===== src/rtl/nap_pkg.sv =====
// nap_pkg: shared types and constants for the nap timer.
// State encoding, keypad codes and the seconds-per-minute constant.
package nap_pkg;

  typedef enum logic [2:0] {
    S_IDLE   = 3'd0,
    S_MANUAL = 3'd1,
    S_READY  = 3'd2,
    S_COUNT  = 3'd3,
    S_DONE   = 3'd4,
    S_PAUSE  = 3'd5
  } napState_t;

  localparam logic [3:0] KEY_STAR    = 4'hA;
  localparam logic [3:0] KEY_SHARP   = 4'hB;
  localparam logic [5:0] SEC_PER_MIN = 6'd60;

  // Keypad codes 0..9 are decimal digits.
  function automatic logic isDigit(input logic [3:0] code);
    return code <= 4'd9;
  endfunction

endpackage


===== src/rtl/nap_prescaler.sv =====
// nap_prescaler: divides the system clock down to a one-second tick.
// tick is a one-cycle pulse on every CLK_HZ-th cycle spent running.
// clear restarts the count; holding run low freezes it in place.
module nap_prescaler #(
  parameter int CLK_HZ = 1000
) (
  input  logic clock,
  input  logic reset,
  input  logic clear,
  input  logic run,
  output logic tick
);

  localparam int CNT_W = $clog2(CLK_HZ);
  localparam logic [CNT_W-1:0] LAST = CNT_W'(CLK_HZ - 1);

  logic [CNT_W-1:0] count;

  assign tick = run && (count == LAST);

  // Cycle counter: wraps on tick, frozen while not running, zeroed by clear.
  always_ff @(posedge clock or negedge reset) begin
    if (!reset) begin
      count <= '0;
    end else if (clear) begin
      count <= '0;
    end else if (run) begin
      count <= tick ? '0 : count + CNT_W'(1);
    end
  end

endmodule


===== src/rtl/nap_timer.sv =====
// nap_timer: nap duration setting (auto or keypad) and real-time countdown.
// Build macro NAP_PAUSE_EN adds a PAUSE state: '*' toggles COUNT <-> PAUSE,
// freezing the prescaler and counters while paused.
module nap_timer
  import nap_pkg::*;
#(
  parameter int CLK_HZ   = 1000,
  parameter int AUTO_MIN = 20,
  parameter int MAX_MIN  = 99
) (
  input  logic       clock,
  input  logic       reset,
  input  logic       init,
  input  logic       enAutoSetting,
  input  logic       enManualSetting,
  input  logic       enSleep,
  input  logic       enCancel,
  input  logic       keyValid,
  input  logic [3:0] keyCode,
  output logic       completeSetting,
  output logic       completeSleep,
  output logic [6:0] minLeft,
  output logic [5:0] secLeft,
  output logic [2:0] stateDbg
);

  // Handshake: keyValid is a one-cycle strobe qualifying keyCode with no
  // back-pressure; each strobe is consumed on the edge that samples it and is
  // interpreted in the state held before that edge. Phase enables are levels
  // and act only in the state they apply to, so holding one never repeats it.

  localparam logic [6:0] AUTO_VAL = 7'(AUTO_MIN);
  localparam logic [6:0] MAX_VAL  = 7'(MAX_MIN);

  napState_t  state, nextState;
  logic [6:0] entryBuf, nextBuf;
  logic [6:0] duration, nextDuration;
  logic [6:0] minCnt, nextMin;
  logic [5:0] secCnt, nextSec;
  logic       abort, tick, preClear, preRun, keyStar;

  assign abort    = init | enCancel;
  assign keyStar  = keyValid && (keyCode == KEY_STAR);
  assign preRun   = (state == S_COUNT);
  // Prescaler keeps its phase across PAUSE and restarts everywhere else.
  assign preClear = abort || !((state == S_COUNT) || (state == S_PAUSE));
  assign stateDbg = state;

  nap_prescaler #(.CLK_HZ(CLK_HZ)) uPrescaler (
    .clock(clock),
    .reset(reset),
    .clear(preClear),
    .run  (preRun),
    .tick (tick)
  );

  // Next-state and datapath update; abort outranks everything, including a tick.
  always_comb begin
    nextState    = state;
    nextBuf      = entryBuf;
    nextDuration = duration;
    nextMin      = minCnt;
    nextSec      = secCnt;
    if (abort) begin
      nextState    = S_IDLE;
      nextBuf      = '0;
      nextDuration = '0;
      nextMin      = '0;
      nextSec      = '0;
    end else begin
      case (state)
        S_IDLE: begin
          // enSleep outranks the setting requests but has nothing to start here.
          if (!enSleep) begin
            if (enManualSetting) begin
              nextBuf   = '0;
              nextState = S_MANUAL;
            end else if (enAutoSetting) begin
              nextDuration = AUTO_VAL;
              nextState    = S_READY;
            end
          end
        end
        S_MANUAL: begin
          if (keyValid && isDigit(keyCode)) begin
            // Keep only the last two digits typed.
            nextBuf = (entryBuf % 7'd10) * 7'd10 + {3'b000, keyCode};
          end else if (keyStar) begin
            nextBuf = '0;
          end else if (keyValid && (keyCode == KEY_SHARP)) begin
            if ((entryBuf != '0) && (entryBuf <= MAX_VAL)) begin
              nextDuration = entryBuf;
              nextState    = S_READY;
            end else begin
              nextBuf = '0;
            end
          end
        end
        S_READY: begin
          if (enSleep) begin
            nextMin   = duration;
            nextSec   = '0;
            nextState = S_COUNT;
          end
        end
        S_COUNT: begin
          if (tick) begin
            if (secCnt == '0) begin
              nextSec = SEC_PER_MIN - 6'd1;
              nextMin = minCnt - 7'd1;
            end else begin
              nextSec = secCnt - 6'd1;
            end
            // 0:01 -> 0:00 is the only decrement that ends the nap.
            if ((minCnt == '0) && (secCnt == 6'd1)) begin
              nextState = S_DONE;
            end
          end
`ifdef NAP_PAUSE_EN
          if ((nextState == S_COUNT) && keyStar) begin
            nextState = S_PAUSE;
          end
`endif
        end
`ifdef NAP_PAUSE_EN
        S_PAUSE: begin
          if (keyStar) begin
            nextState = S_COUNT;
          end
        end
`endif
        S_DONE:  nextState = S_DONE;
        default: nextState = S_IDLE;
      endcase
    end
  end

  // State and datapath registers; completion flags are registered from the FSM.
  always_ff @(posedge clock or negedge reset) begin
    if (!reset) begin
      state           <= S_IDLE;
      entryBuf        <= '0;
      duration        <= '0;
      minCnt          <= '0;
      secCnt          <= '0;
      completeSetting <= 1'b0;
      completeSleep   <= 1'b0;
    end else begin
      state           <= nextState;
      entryBuf        <= nextBuf;
      duration        <= nextDuration;
      minCnt          <= nextMin;
      secCnt          <= nextSec;
      completeSetting <= (nextState == S_READY);
      completeSleep   <= (state == S_DONE) && (nextState == S_DONE);
    end
  end

  // Display mux: entry buffer while typing, chosen duration while ready.
  always_comb begin
    minLeft = minCnt;
    secLeft = secCnt;
    if (state == S_MANUAL) begin
      minLeft = entryBuf;
    end else if (state == S_READY) begin
      minLeft = duration;
    end
  end

endmodule


===== config.mk =====
export PLATFORM = asap7
export DESIGN_NAME = nap_timer
export DESIGN_NICKNAME = d
export VERILOG_FILES = /design/src/rtl/nap_pkg.sv /design/src/rtl/nap_prescaler.sv /design/src/rtl/nap_timer.sv
export SDC_FILE = /design/constraint.sdc
export NUM_CORES = 1
export LEC_CHECK = 0
export BUFFER_PORTS_ARGS = -buffer_cell BUFx2_ASAP7_75t_R
export CELL_PAD_IN_SITES_DETAIL_PLACEMENT = 0
export CELL_PAD_IN_SITES_GLOBAL_PLACEMENT = 2
export CORE_AREA = 1 1 13.3 13.5
export CORNER = BC
export CTS_CLUSTER_DIAMETER = 30
export DETAILED_ROUTE_END_ITERATION = 12
export DIE_AREA = 0 0 14.3 14.5
export PLACE_DENSITY = 0.71
export SKIP_LAST_GASP = 1
export SYNTH_ARGS = -nofsm -noshare
export SYNTH_HDL_FRONTEND = slang
export SYNTH_HIERARCHICAL = 1
export SYNTH_MINIMUM_KEEP_SIZE = 0
export SYNTH_SLANG_ARGS = --single-unit

===== constraint.sdc =====
# times in ps, capacitances in fF
create_clock -name clock -period 438 [get_ports clock]
set_input_delay 87.6 -clock clock [delete_from_list [all_inputs] [get_ports clock]]
set_output_delay 87.6 -clock clock [all_outputs]
set_load 2 [all_outputs]

# ---- After elaboration in Yosys (flattened, before gate mapping)
# Index checks and enable logic that the tools add are counted.
dict set report op_classes {
  n_reduce_logical 21
  n_div 1
  n_lt_le_gt_ge 2
  bitwise_logic 1
  eq_ne 24
  muxes 44
  add_sub_neg 4
  n_mul 1
}
# operator n
set op_table {}
lappend op_table {{$mux 7} 21}
lappend op_table {{$pmux 7 s2} 3}
lappend op_table {{$mux 3} 11}
lappend op_table {{$ne 3x3->1 const B} 11}
lappend op_table {{$mux 10} 3}
lappend op_table {{$mux 6} 4}
lappend op_table {{$pmux 3 s5} 1}
lappend op_table {{$pmux 6 s2} 1}
lappend op_table {{$add 10x1->10 const B} 1}
lappend op_table {{$eq 10x10->1 const B} 1}
lappend op_table {{$ne 5x5->1 const B} 2}
lappend op_table {{$eq 3x2->1 const B} 3}
lappend op_table {{$eq 3x3->1 const B} 3}
lappend op_table {{$eq 4x4->1 const B} 2}
lappend op_table {{$reduce_and 8->1} 1}
lappend op_table {{$add 7x4->7} 1}
lappend op_table {{$le 7x7->1 const B} 1}
lappend op_table {{$logic_and 1x1->1} 7}
lappend op_table {{$logic_not 7->1} 1}
lappend op_table {{$mod 7x4->7 const B} 1}
lappend op_table {{$mul 7x3->6 const B} 1}
lappend op_table {{$reduce_bool 7->1} 1}
lappend op_table {{$sub 7x1->7 const B} 1}
lappend op_table {{$eq 6x1->1 const B} 1}
lappend op_table {{other kinds (13)} 15}
dict set report word_totals {
  reg_bits 42
  word_cells 106
  inputBits 12
  out_inout_bits 18
}

# ---- Depth between registers and ports, before layout
# Gate-level depths: netlist (run 1).
dict set report logic_depth {
  word_depth 10
  mapped_depth 16
  ltp_nobuf 15
}

# ---- Modules after synthesis
# Netlist (run 1), hierarchy kept.
# mod seq_area_each_um2 n_inst cells_each area_each_um2
set by_module_without_submodules {}
lappend by_module_without_submodules {nap_timer 12.131 1 290 36.800}
lappend by_module_without_submodules {nap_prescaler 3.791 1 51 7.829}

# ---- Least setup slack after synthesis (run 1)
# OpenSTA, ideal clock, no wires.
dict set report synth_path {
  kind {reg2reg}
  from {reg state[2] (netlist: stateDbg[2])}
  to {reg completeSetting}
  stages_incl_launch_ff 17
  setup_time_ps 14.9
  period_less_slack_ps 352.6
  path_buffers 1
  path_slack_ps 85.4
  required_time_ps 423.1
  arrival_time_ps 337.7
  cell_sequence {DFFASRHQNx1 > BUFx6f > INVx4 > OR3x2 > INVx1 > INVx1 > OR4x1 > OR3x1 > INVx1 > AND4x1 > AND4x1 > AND4x1 > NOR2x1 > AO221x1 > AO21x1 > INVx1 > AND3x1}
}
dict set report synth_between {
  word_cells_on_any_way 19
  cone_classes {eq/ne: 5; mux: 12; reduce/logical: 2}
}
# item line
set synth_rtl {}
lappend synth_rtl {{start, declared} nap_timer.sv:35} ;# napState_t state, nextState;
lappend synth_rtl {{start signal, assigned} nap_timer.sv:149} ;# state <= nextState;
lappend synth_rtl {{$eq 3x2->1} nap_timer.sv:44} ;# assign preRun = (state == S_COUNT);
lappend synth_rtl {{net preRun} nap_timer.sv:40} ;# logic abort, tick, preClear, preRun, keyStar;
lappend synth_rtl {{$logic_and 1x1->1} nap_prescaler.sv:19} ;# assign tick = run && (count == LAST);
lappend synth_rtl {{net tick} nap_timer.sv:40}
lappend synth_rtl {{$mux 3} nap_timer.sv:107} ;# if (tick) begin
lappend synth_rtl {{$pmux 3 s5} nap_timer.sv:71} ;# case (state)
lappend synth_rtl {{$mux 3} nap_timer.sv:64} ;# if (abort) begin
lappend synth_rtl {{$eq 3x2->1} nap_timer.sv:154} ;# completeSetting <= (nextState == S_READY);
lappend synth_rtl {{end signal, assigned} nap_timer.sv:154}
lappend synth_rtl {{end, declared} nap_timer.sv:20} ;# output logic completeSetting,
# The timed path passes the listed nets, and every way through them passes these cells.
# A chain may end at the register's enable or synchronous reset.

# ---- Worst setup path in the final report (run 1)
# Same ends and word-level chain as after synthesis.

==> metrics.md, run 1 <==
| Metric | Value |
|---|---|
| Longest Clk Path Bufs | `2` |
| All-Layer GR Usage | `between 6 and 7%` |
| Post-synthesis sequential area ratio | `35.7%` |
| Hold Fails Final Rpt | `0` |
| Layout area overhead | `13.3%` |
| Die height | `14.5 microns` |
| Reg clk slew, reported paths | `around 18 ps` |
| Worst path required time | `468 ps` |
| Ys async rst share | `100%` |
| CP Launch Type | `flip-flop` |
| Top FF cell, synth | `DFFASRHQNx1` |
| Slew Limit Fails | `0` |
| Die area | `between 200 and 250 sq um` |
| Worst slew margin | `between 50% and 60%` |
| Largest net degree at the start of global routing | `43` |
| Crit path time final | `roughly 390 ps` |
| Mapped Area | `44.6 sq um` |
| Routability congestion estimate | `0.535` |
| Distinct cells, synth | `43` |
| Setup WS pre-CTS | `between 50 and 60 ps` |
| Total power | `197 uW` |
| R2r startpoint | `stateDbg[2]$_DFF_PN0_` |
| Global-route wire length before repair | `about 1600 microns` |
| DP HPWL | `roughly 760 microns` |
| R2R cell count | `15` |
| Post-CTS Setup Inserts | `0` |
| WL/cell | `2.03 microns` |
| Clock Skew | `approximately 2.9 ps` |
| DR pass1 iterations | `3` |
| Grt ovf | `0` |
| Post-synth top cells | `INVx1 (43), DFFASRHQNx1 (42), AND3x1 (25)` |
| #FFs+latches synth | `42` |
| Status | `complete, no violations` |
| Hold Path Cell Cnt | `1` |
| Standard-cell rows | `46` |
| Crit. End Element | `flip-flop` |
| Share of cells above drive strength 1 | `26.2%` |
| TritonCTS clock tree | `built` |
| Worst vdd ir | `1390 uV` |
| H-tree Lvls | `2` |
| Hold Buf Count CTS | `0` |
| FILL cells | `778` |
| Worst reg2reg setup slack | `between 50 and 60 ps` |
| PD cells | `3910 mW/mm^2` |
| Hold crit path type | `flip-flop to flip-flop` |
| CP startpoint | `stateDbg[2]$_DFF_PN0_` |
| Filler-free cell count of the finished design | `between 400 and 500` |
| Clock sinks | `42` |
| Num ports | `30` |
| CTS buffer count | `5` |
| Max Cap Violations | `0` |
| Post-route setup slack | `51.2 ps` |
| Top-count cell post-synth | `INVx1` |
| Setup violations, final | `0` |
| Setup TNS | `0 ps` |
| Syn Inst Count | `341` |
| Max FO, Critical Path | `7` |
| RSZ-0062 raised after global routing | `no` |
| CP Data Arrival Time | `around 420 ps` |
| Inserted Diodes | `0` |
| Vias in the first global route | `3088` |
| Root Buffer | `BUFx4` |
| Worst skew pair latency | `around 44 ps` |
| Leak | `0.0264 uW` |
| Fin crit share | `88.3%` |
| Worst R2R End | `completeSetting$_DFF_PN0_` |
| Vias per inst | `roughly 7` |
| Initial Util | `29.3%` |
| Synth Area per Inst | `roughly 0.13 sq um` |
| Final ANT Viol Nets | `0` |
| Dpl cells | `between 400 and 500` |
| Post-synth top area share | `35.7%` |
| Port Buffers | `29` |
| DP Area | `49.8 sq um` |
| Synth warnings | `33` |
| Core region area | `152 sq um` |
| Via count | `3409` |
| Top cells by area, synth | `DFFASRHQNx1 (36%), AND3x1 (4.9%), AO21x1 (4.7%)` |
| Slew @ Worst Pin | `144 ps` |
| Post-route DRC violation count | `0` |
| Final instance area | `50.5 sq um` |
| WS Path Type | `flip-flop to flip-flop` |
| Nets | `417` |
| DRT iter0 DRCs | `~120` |
| F_max | `2590 MHz` |
| Area leader, netlist | `DFFASRHQNx1` |
| CTS resizes | `0` |
| Final WL | `~1000 microns` |
| Die W | `14.3 microns` |
| Crit path to | `completeSetting$_DFF_PN0_` |
-- sequential cells by signal, summed over array words and instances (netlist names) --
| register | flops |
|---|---|
| uPrescaler/count | 10 |
| duration | 7 |
| entryBuf | 7 |
| minCnt | 7 |
| secLeft | 6 |
| stateDbg | 3 |
| completeSetting | 1 |
| completeSleep | 1 |
-- logic make-up (layout without fill, tap and decap cells) --
group                    count (synthesis)  in the layout  synth area share (%)
AO/OA/AOI/OAI                           96             96                  25.3
flip-flops                              42             42                  35.7
AND/OR/NAND/NOR                        124            124                  25.5
other                                    2             42                 0.196
buffers and inverters                   65             88                  8.72
XOR/XNOR                                10             10                  3.63
adder cells (fa/ha/maj)                  2              2                 0.915
-- layout by cell type (no fill, tap or decap), drive strengths merged, types with 2 or more instances in the layout --
cell	instances
AOI211	4
AO22	13
OR3	21
XOR2	4
AO21	27
OR5	2
DFFASRHQN	42
XNOR2	6
AND2	16
OA21	5
NAND2	18
AO221	2
FA	2
TIEHI	42
AND4	16
AO32	9
OAI22	8
INV	48
AND3	27
AOI21	4
OA211	9
OR4	5
NOR2	11
OR2	7
BUF	40
OAI21	12
-- layer usage --
| layer | GRT usage, % | routed length, microns | vias up |
|---|---|---|---|
| M7 | 0 | 0 | - |
| M6 | 0 | 0 | 0 |
| M4 | 1.96 | 54 | 21 |
| M1 | - | - | 1287 |
| M3 | 13.0 | 522 | 136 |
| M2 | 13.3 | 409 | 1965 |
| M5 | 1.44 | 21 | 0 |
-- per-stage QoR --
step | hold slack, ps | util, %
2_1_floorplan | 37.5 | -
3_3_place_gp | 38.9 | 32.7
3_5_place_dp | 38.8 | 32.7
4_1_cts | 39.3 | 33.2
5_1_grt | 40.0 | 33.2
6_report | 39.1 | 33.2
-- final cells by class --
class	count	area, sq um	share of cell area (%)
inverters	47	2.19	4.33
multi-input cells	232	24.7	48.9
repair buffers	33	2.46	4.87
flip-flops and latches	42	15.9	31.5
tie cells	42	1.84	3.63
clock buffers	7	0.656	1.30
clock inverters	1	0.0729	0.144
well taps	92	2.68	5.31
-- power breakdown --
part	internal (uW)	switching [uW]	total, uW
Combinational	11.9	20.4	32.2
Sequential	80.0	1.86	81.9
Clock	34.5	48.9	83.3
-- how the worst min path moves through the flow --
stage,from,endpoint,slack (ps)
after floorplan,duration[3]$_DFFE_PN0P_,duration[3]$_DFFE_PN0P_,37
after global placement,duration[6]$_DFFE_PN0P_,duration[6]$_DFFE_PN0P_,39
after detailed placement,duration[6]$_DFFE_PN0P_,duration[6]$_DFFE_PN0P_,39
after CTS,duration[6]$_DFFE_PN0P_,duration[6]$_DFFE_PN0P_,39
after global routing,duration[3]$_DFFE_PN0P_,duration[3]$_DFFE_PN0P_,40
final,duration[6]$_DFFE_PN0P_,duration[6]$_DFFE_PN0P_,39
-- critical path, cell delays in order, from the launching register on --
cell and delay, ps:
DFFASRHQNx1 64, INVx4 11, OR3x2 32, INVx1 21
INVx1 16, OR4x1 32, OR3x1 22, INVx1 20
AND4x1 25, AND4x1 24, AND4x1 27, NOR2x1 11
AO221x1 24, AO21x1 19, INVx1 7, AND3x1 17
Note: power is estimated with default switching activity, not from simulation.
==> inputs of run 2 (changes only) <==
--- a/config.mk
+++ b/config.mk
@@ -13,7 +13,7 @@
 export CTS_CLUSTER_DIAMETER = 30
 export DETAILED_ROUTE_END_ITERATION = 12
 export DIE_AREA = 0 0 14.3 14.5
-export PLACE_DENSITY = 0.71
+export PLACE_DENSITY_LB_ADDON = 0.1
 export SKIP_LAST_GASP = 1
 export SYNTH_ARGS = -nofsm -noshare
 export SYNTH_HDL_FRONTEND = slang
==> metrics.md, run 2 (synthesized netlist as in run 1, its figures left out) <==
| Metric | Value |
|---|---|
| Post-route DRC violation count | `0` |
| Core region area | `152 sq um` |
| Final instance area | `between 50 and 60 sq um` |
| Worst skew pair latency | `44 ps` |
| WS Path Type | `flip-flop to flip-flop` |
| Setup WS pre-CTS | `56.3 ps` |
| DP Area | `49.7 sq um` |
| F_max | `2600 MHz` |
| WL/cell | `2.21 microns` |
| CP Launch Type | `flip-flop` |
| Hold Slack | `a little under 40 ps` |
| Max FO, Critical Path | `7` |
| Hold Path Cell Cnt | `1` |
| Post-route setup slack | `approximately 53 ps` |
| RSZ-0062 raised after global routing | `no` |
| CTS buffer count | `5` |
| Top reg by flops | `uPrescaler/count` |
| CTS resizes | `0` |
| Final ANT Viol Nets | `0` |
| Status | `complete, no violations` |
| Slew @ Worst Pin | `148 ps` |
| Longest Clk Path Bufs | `2` |
| Largest net degree at the start of global routing | `43` |
| Most frequent cells in the layout | `INVx1 (43), DFFASRHQNx1 (42), TIEHIx1 (42)` |
| Clock Skew | `between 2 and 3 ps` |
| Layout area overhead | `13.7%` |
| Slew Limit Fails | `0` |
| Inserted Diodes | `0` |
| Reg clk slew, reported paths | `19 ps` |
| Post-CTS Setup Inserts | `0` |
| Hold crit path type | `flip-flop to flip-flop` |
| H-tree Lvls | `2` |
| Nets | `between 400 and 500` |
| Worst path required time | `468 ps` |
| DP HPWL | `between 700 and 800 microns` |
| Crit path time final | `385 ps` |
| DRT iter0 DRCs | `82` |
| Setup TNS | `0 ps` |
| Filler-free cell count of the finished design | `495` |
| Routability congestion estimate | `0.551` |
| TritonCTS clock tree | `built` |
| Die W | `14.3 microns` |
| Die height | `14.5 microns` |
| Port Buffers | `29` |
| Global-route wire length before repair | `1690 microns` |
| Num ports | `30` |
| Leak | `0.0265 uW` |
| Worst vdd ir | `1190 uV` |
| Die area | `207 sq um` |
| Standard-cell rows | `46` |
| Vias in the first global route | `3114` |
| Vias per inst | `6.93` |
| Initial Util | `29.3%` |
| Crit. End Element | `flip-flop` |
| Dpl cells | `around 500` |
| Grt ovf | `0` |
| Share of cells above drive strength 1 | `26.1%` |
| All-Layer GR Usage | `between 6 and 7%` |
| Root Buffer | `BUFx4` |
| Max reg flops | `10` |
| Fin crit share | `87.9%` |
| Clock sinks | `42` |
| PD cells | `4350 mW/mm^2` |
| Final WL | `approximately 1100 microns` |
| Setup violations, final | `0` |
| DR pass1 iterations | `4` |
| Max Cap Violations | `0` |
| Via count | `3431` |
| Worst slew margin | `53.6%` |
| CP Data Arrival Time | `415 ps` |
| R2R cell count | `15` |
| Hold Fails Final Rpt | `0` |
| Hold Buf Count CTS | `0` |
| Most common cell after layout, fill and taps aside | `INVx1` |
==> run 2: cell count changes in the layout (fill, tap and decap cells not counted), sizes merged <==
cell  delta
INV      -1
==> run 2: layer usage <==
metal | track usage [%] | routed length [microns] | vias up
M1 | - | - | 1286
M4 | 1.60 | 55 | 21
M3 | 13.2 | 545 | 125
M7 | 0 | 0 | -
M2 | 15.1 | 469 | 1999
M6 | 0 | 0 | 0
M5 | 1.66 | 24 | 0
==> run 2: worst max-delay path, cell delays in order, from the launching register on <==
cell and delay [ps]:
DFFASRHQNx1 64, INVx4 10, OR3x2 31, INVx1 21
INVx1 16, OR4x1 32, OR3x1 22, INVx1 20
AND4x1 25, AND4x1 24, AND4x1 27, NOR2x1 12
AO221x1 23, AO21x1 18, INVx1 7, AND3x1 17
==> run 2: final timing paths <==
check                                        startpoint                        end  slack (ps)
worst max-delay path              stateDbg[2]$_DFF_PN0_  completeSetting$_DFF_PN0_          53
worst min-delay path            duration[3]$_DFFE_PN0P_    duration[3]$_DFFE_PN0P_          39
worst max register to register    stateDbg[2]$_DFF_PN0_  completeSetting$_DFF_PN0_          53
worst min register to register  duration[3]$_DFFE_PN0P_    duration[3]$_DFFE_PN0P_          39
max in group asynchronous                         reset    duration[1]$_DFFE_PN0P_         340
min in group asynchronous                         reset     secLeft[1]$_DFFE_PN0P_          70
==> run 2: stage by stage <==
step | utilization (%) | total power (uW)
2_1_floorplan | - | 108
3_3_place_gp | 32.7 | 117
3_5_place_dp | 32.7 | 117
4_1_cts | 33.3 | 223
5_1_grt | 33.3 | 230
6_report | 33.3 | 221
==> run 2: final cells by class <==
cell class              instances  area, sq um
fillers                       790          102
multi-input cells             232         24.7
flip-flops and latches         42         15.9
well taps                      92         2.68
repair buffers                 32         2.38
inverters                      47         2.19
tie cells                      42         1.84
clock buffers                   8        0.991
==> run 2: power by group <==
group	total, uW	switching [uW]	internal (uW)
sequential	81.9	1.89	80.0
combinational	32.5	20.6	11.8
clock	106	50.6	55.9
total	221	73.1	148
==> inputs of run 3 (changes only) <==
--- a/config.mk
+++ b/config.mk
@@ -6,14 +6,17 @@
 export NUM_CORES = 1
 export LEC_CHECK = 0
 export BUFFER_PORTS_ARGS = -buffer_cell BUFx2_ASAP7_75t_R
+export CAP_MARGIN = 20
 export CELL_PAD_IN_SITES_DETAIL_PLACEMENT = 0
 export CELL_PAD_IN_SITES_GLOBAL_PLACEMENT = 2
 export CORE_AREA = 1 1 13.3 13.5
 export CORNER = BC
+export CTS_BUF_LIST = BUFx16f_ASAP7_75t_R
 export CTS_CLUSTER_DIAMETER = 30
 export DETAILED_ROUTE_END_ITERATION = 12
 export DIE_AREA = 0 0 14.3 14.5
 export PLACE_DENSITY_LB_ADDON = 0.1
+export REMOVE_ABC_BUFFERS = 1
 export SKIP_LAST_GASP = 1
 export SYNTH_ARGS = -nofsm -noshare
 export SYNTH_HDL_FRONTEND = slang
==> metrics.md, run 3 (synthesized netlist as in run 1, its figures left out) <==
| Metric | Value |
|---|---|
| RSZ-0062 raised after global routing | `no` |
| Hold Fails Final Rpt | `0` |
| Status | `complete, no violations` |
| DRT iter0 DRCs | `85` |
| H-tree Lvls | `2` |
| Final WL | `1090 microns` |
| DR pass1 iterations | `4` |
| DP HPWL | `797 microns` |
| M2 wire length | `474 microns` |
| Most frequent cells in the layout | `INVx1 (44), DFFASRHQNx1 (42), TIEHIx1 (42)` |
| Post-CTS Setup Inserts | `0` |
| Largest net degree at the start of global routing | `43` |
| Final ANT Viol Nets | `0` |
| Top reg by flops | `uPrescaler/count` |
| Inserted Diodes | `0` |
| Most common cell after layout, fill and taps aside | `INVx1` |
| Core region area | `152 sq um` |
| Post-route DRC violation count | `0` |
| Register Area | `15.9 sq um` |
| Port Buffers | `29` |
| Fin crit share | `a little under 90%` |
| Vias in the first global route | `roughly 3200` |
| Slew @ Worst Pin | `146 ps` |
| F_max | `roughly 2600 MHz` |
| Grt ovf | `0` |
| Clock sinks | `42` |
| Crit path time final | `a little under 400 ps` |
| Root Buffer | `BUFx16f` |
| Vias per inst | `6.98` |
| Hold crit path type | `flip-flop to flip-flop` |
| Critical-path top delay cell | `DFFASRHQNx1` |
| Crit path cell chain | `INVx4 > OR3x2 > INVx1 > INVx1 > OR4x1 > OR3x1 > INVx1 > AND4x1 > AND4x1 > AND4x1 > NOR2x1 > AO221x1 > AO21x1 > INVx1 > AND3x1` |
| DP Area | `49.6 sq um` |
| Slew Limit Fails | `0` |
| CP Data Arrival Time | `a little over 400 ps` |
| Max Cap Violations | `0` |
| Nets | `a little over 400` |
| CTS resizes | `0` |
| Clock Skew | `2.47 ps` |
| Worst skew pair latency | `between 30 and 40 ps` |
| CP Launch Type | `flip-flop` |
| Initial Util | `29.3%` |
| Setup TNS | `0 ps` |
| Wire length on M4 | `50 microns` |
| Total power | `283 uW` |
| Worst vdd ir | `2230 uV` |
| Crit. End Element | `flip-flop` |
| Max FO, Critical Path | `7` |
| Worst reg2reg setup slack | `51 ps` |
| Final instance area | `51.4 sq um` |
| Final core occ | `33.8%` |
| Worst slew margin | `~54%` |
| All-Layer GR Usage | `6.50%` |
| WS Path Type | `flip-flop to flip-flop` |
| PD cells | `5510 mW/mm^2` |
| Reg clk slew, reported paths | `between 9 and 10 ps` |
| CP dominant cell by count | `INVx1` |
| Leak | `0.0273 uW` |
| Max layer used | `M5` |
| Dpl cells | `just under 500` |
| DR WL M3 | `538 microns` |
| FILL cells | `794` |
| Via count | `3449` |
| CTS buffer count | `5` |
| Share of cells above drive strength 1 | `between 20% and 30%` |
| Die height | `about 15 microns` |
| Hold Buf Count CTS | `0` |
| Filler-free cell count of the finished design | `494` |
| Standard-cell rows | `46` |
| Num ports | `30` |
| TritonCTS clock tree | `built` |
| Longest Clk Path Bufs | `2` |
| WL/cell | `2.20 microns` |
| Global-route wire length before repair | `1700 microns` |
| Area of the multi-input gates | `roughly 25 sq um` |
| Max incr delay on CP | `61 ps` |
| Die W | `14.3 microns` |
| Die area | `207 sq um` |
| Setup violations, final | `0` |
| Layout area overhead | `15.2%` |
| Routability congestion estimate | `0.552` |
| Max reg flops | `10` |
| Worst path required time | `456 ps` |
## run 3: changes by cell type in the layout (fill, tap and decap cells not counted)
cell,change
BUFx12,-1
BUFx3,-1
INVx1,+1
BUFx16f,+5
INVx2,+2
BUFx2,-1
BUFx8,-1
BUFx4,-5
## run 3: per-stage QoR
stage,setup WS [ps],hold WS (ps)
2_1_floorplan,76.2,37.7
3_3_place_gp,61.8,39.0
3_5_place_dp,55.0,38.6
4_1_cts,51.7,39.1
5_1_grt,37.6,39.9
6_report,51.0,38.9
## run 3: worst paths after layout
path | startpoint | to | depth (start not counted)
max | stateDbg[2]$_DFF_PN0_ | completeSetting$_DFF_PN0_ | 15
min | duration[5]$_DFFE_PN0P_ | duration[5]$_DFFE_PN0P_ | 1
max reg2reg | stateDbg[2]$_DFF_PN0_ | completeSetting$_DFF_PN0_ | 15
min reg2reg | duration[5]$_DFFE_PN0P_ | duration[5]$_DFFE_PN0P_ | 1
max in group asynchronous | reset | entryBuf[1]$_DFFE_PN0P_ | 1
min in group asynchronous | reset | secLeft[1]$_DFFE_PN0P_ | 1
## run 3: layout make-up
class                   instances  share of cell area, %
inverters                      47                   4.25
multi-input cells             232                   48.1
repair buffers                 31                   4.45
flip-flops and latches         42                   31.0
tie cells                      42                   3.57
well taps                      92                   5.22
clock buffers                   5                   3.12
clock inverters                 3                  0.312
## run 3: layer usage
| metal | vias to the layer above | global-route usage (%) |
|---|---|---|
| M7 | - | 0 |
| M6 | 0 | 0 |
| M5 | 0 | 1.62 |
| M4 | 22 | 1.45 |
| M3 | 127 | 13.3 |
| M2 | 2017 | 15.1 |
| M1 | 1283 | - |
## run 3: where the power goes
| part | switching [uW] | leakage (uW) | total, uW | internal (uW) |
|---|---|---|---|---|
| combinational | 20.5 | 0.0214 | 32.4 | 11.8 |
| sequential | 1.94 | 0.00419 | 83.0 | 81.0 |
| clock | 62.1 | 0.00171 | 168 | 106 |
| total | 84.5 | 0.0273 | 283 | 199 |
## run 3: worst max-delay path, delay by kind of cell (launching register included)
kind	cells	cell delay, ps
flops	1	61
simple gates	8	190
buf+inv	5	75
compound gates	2	41
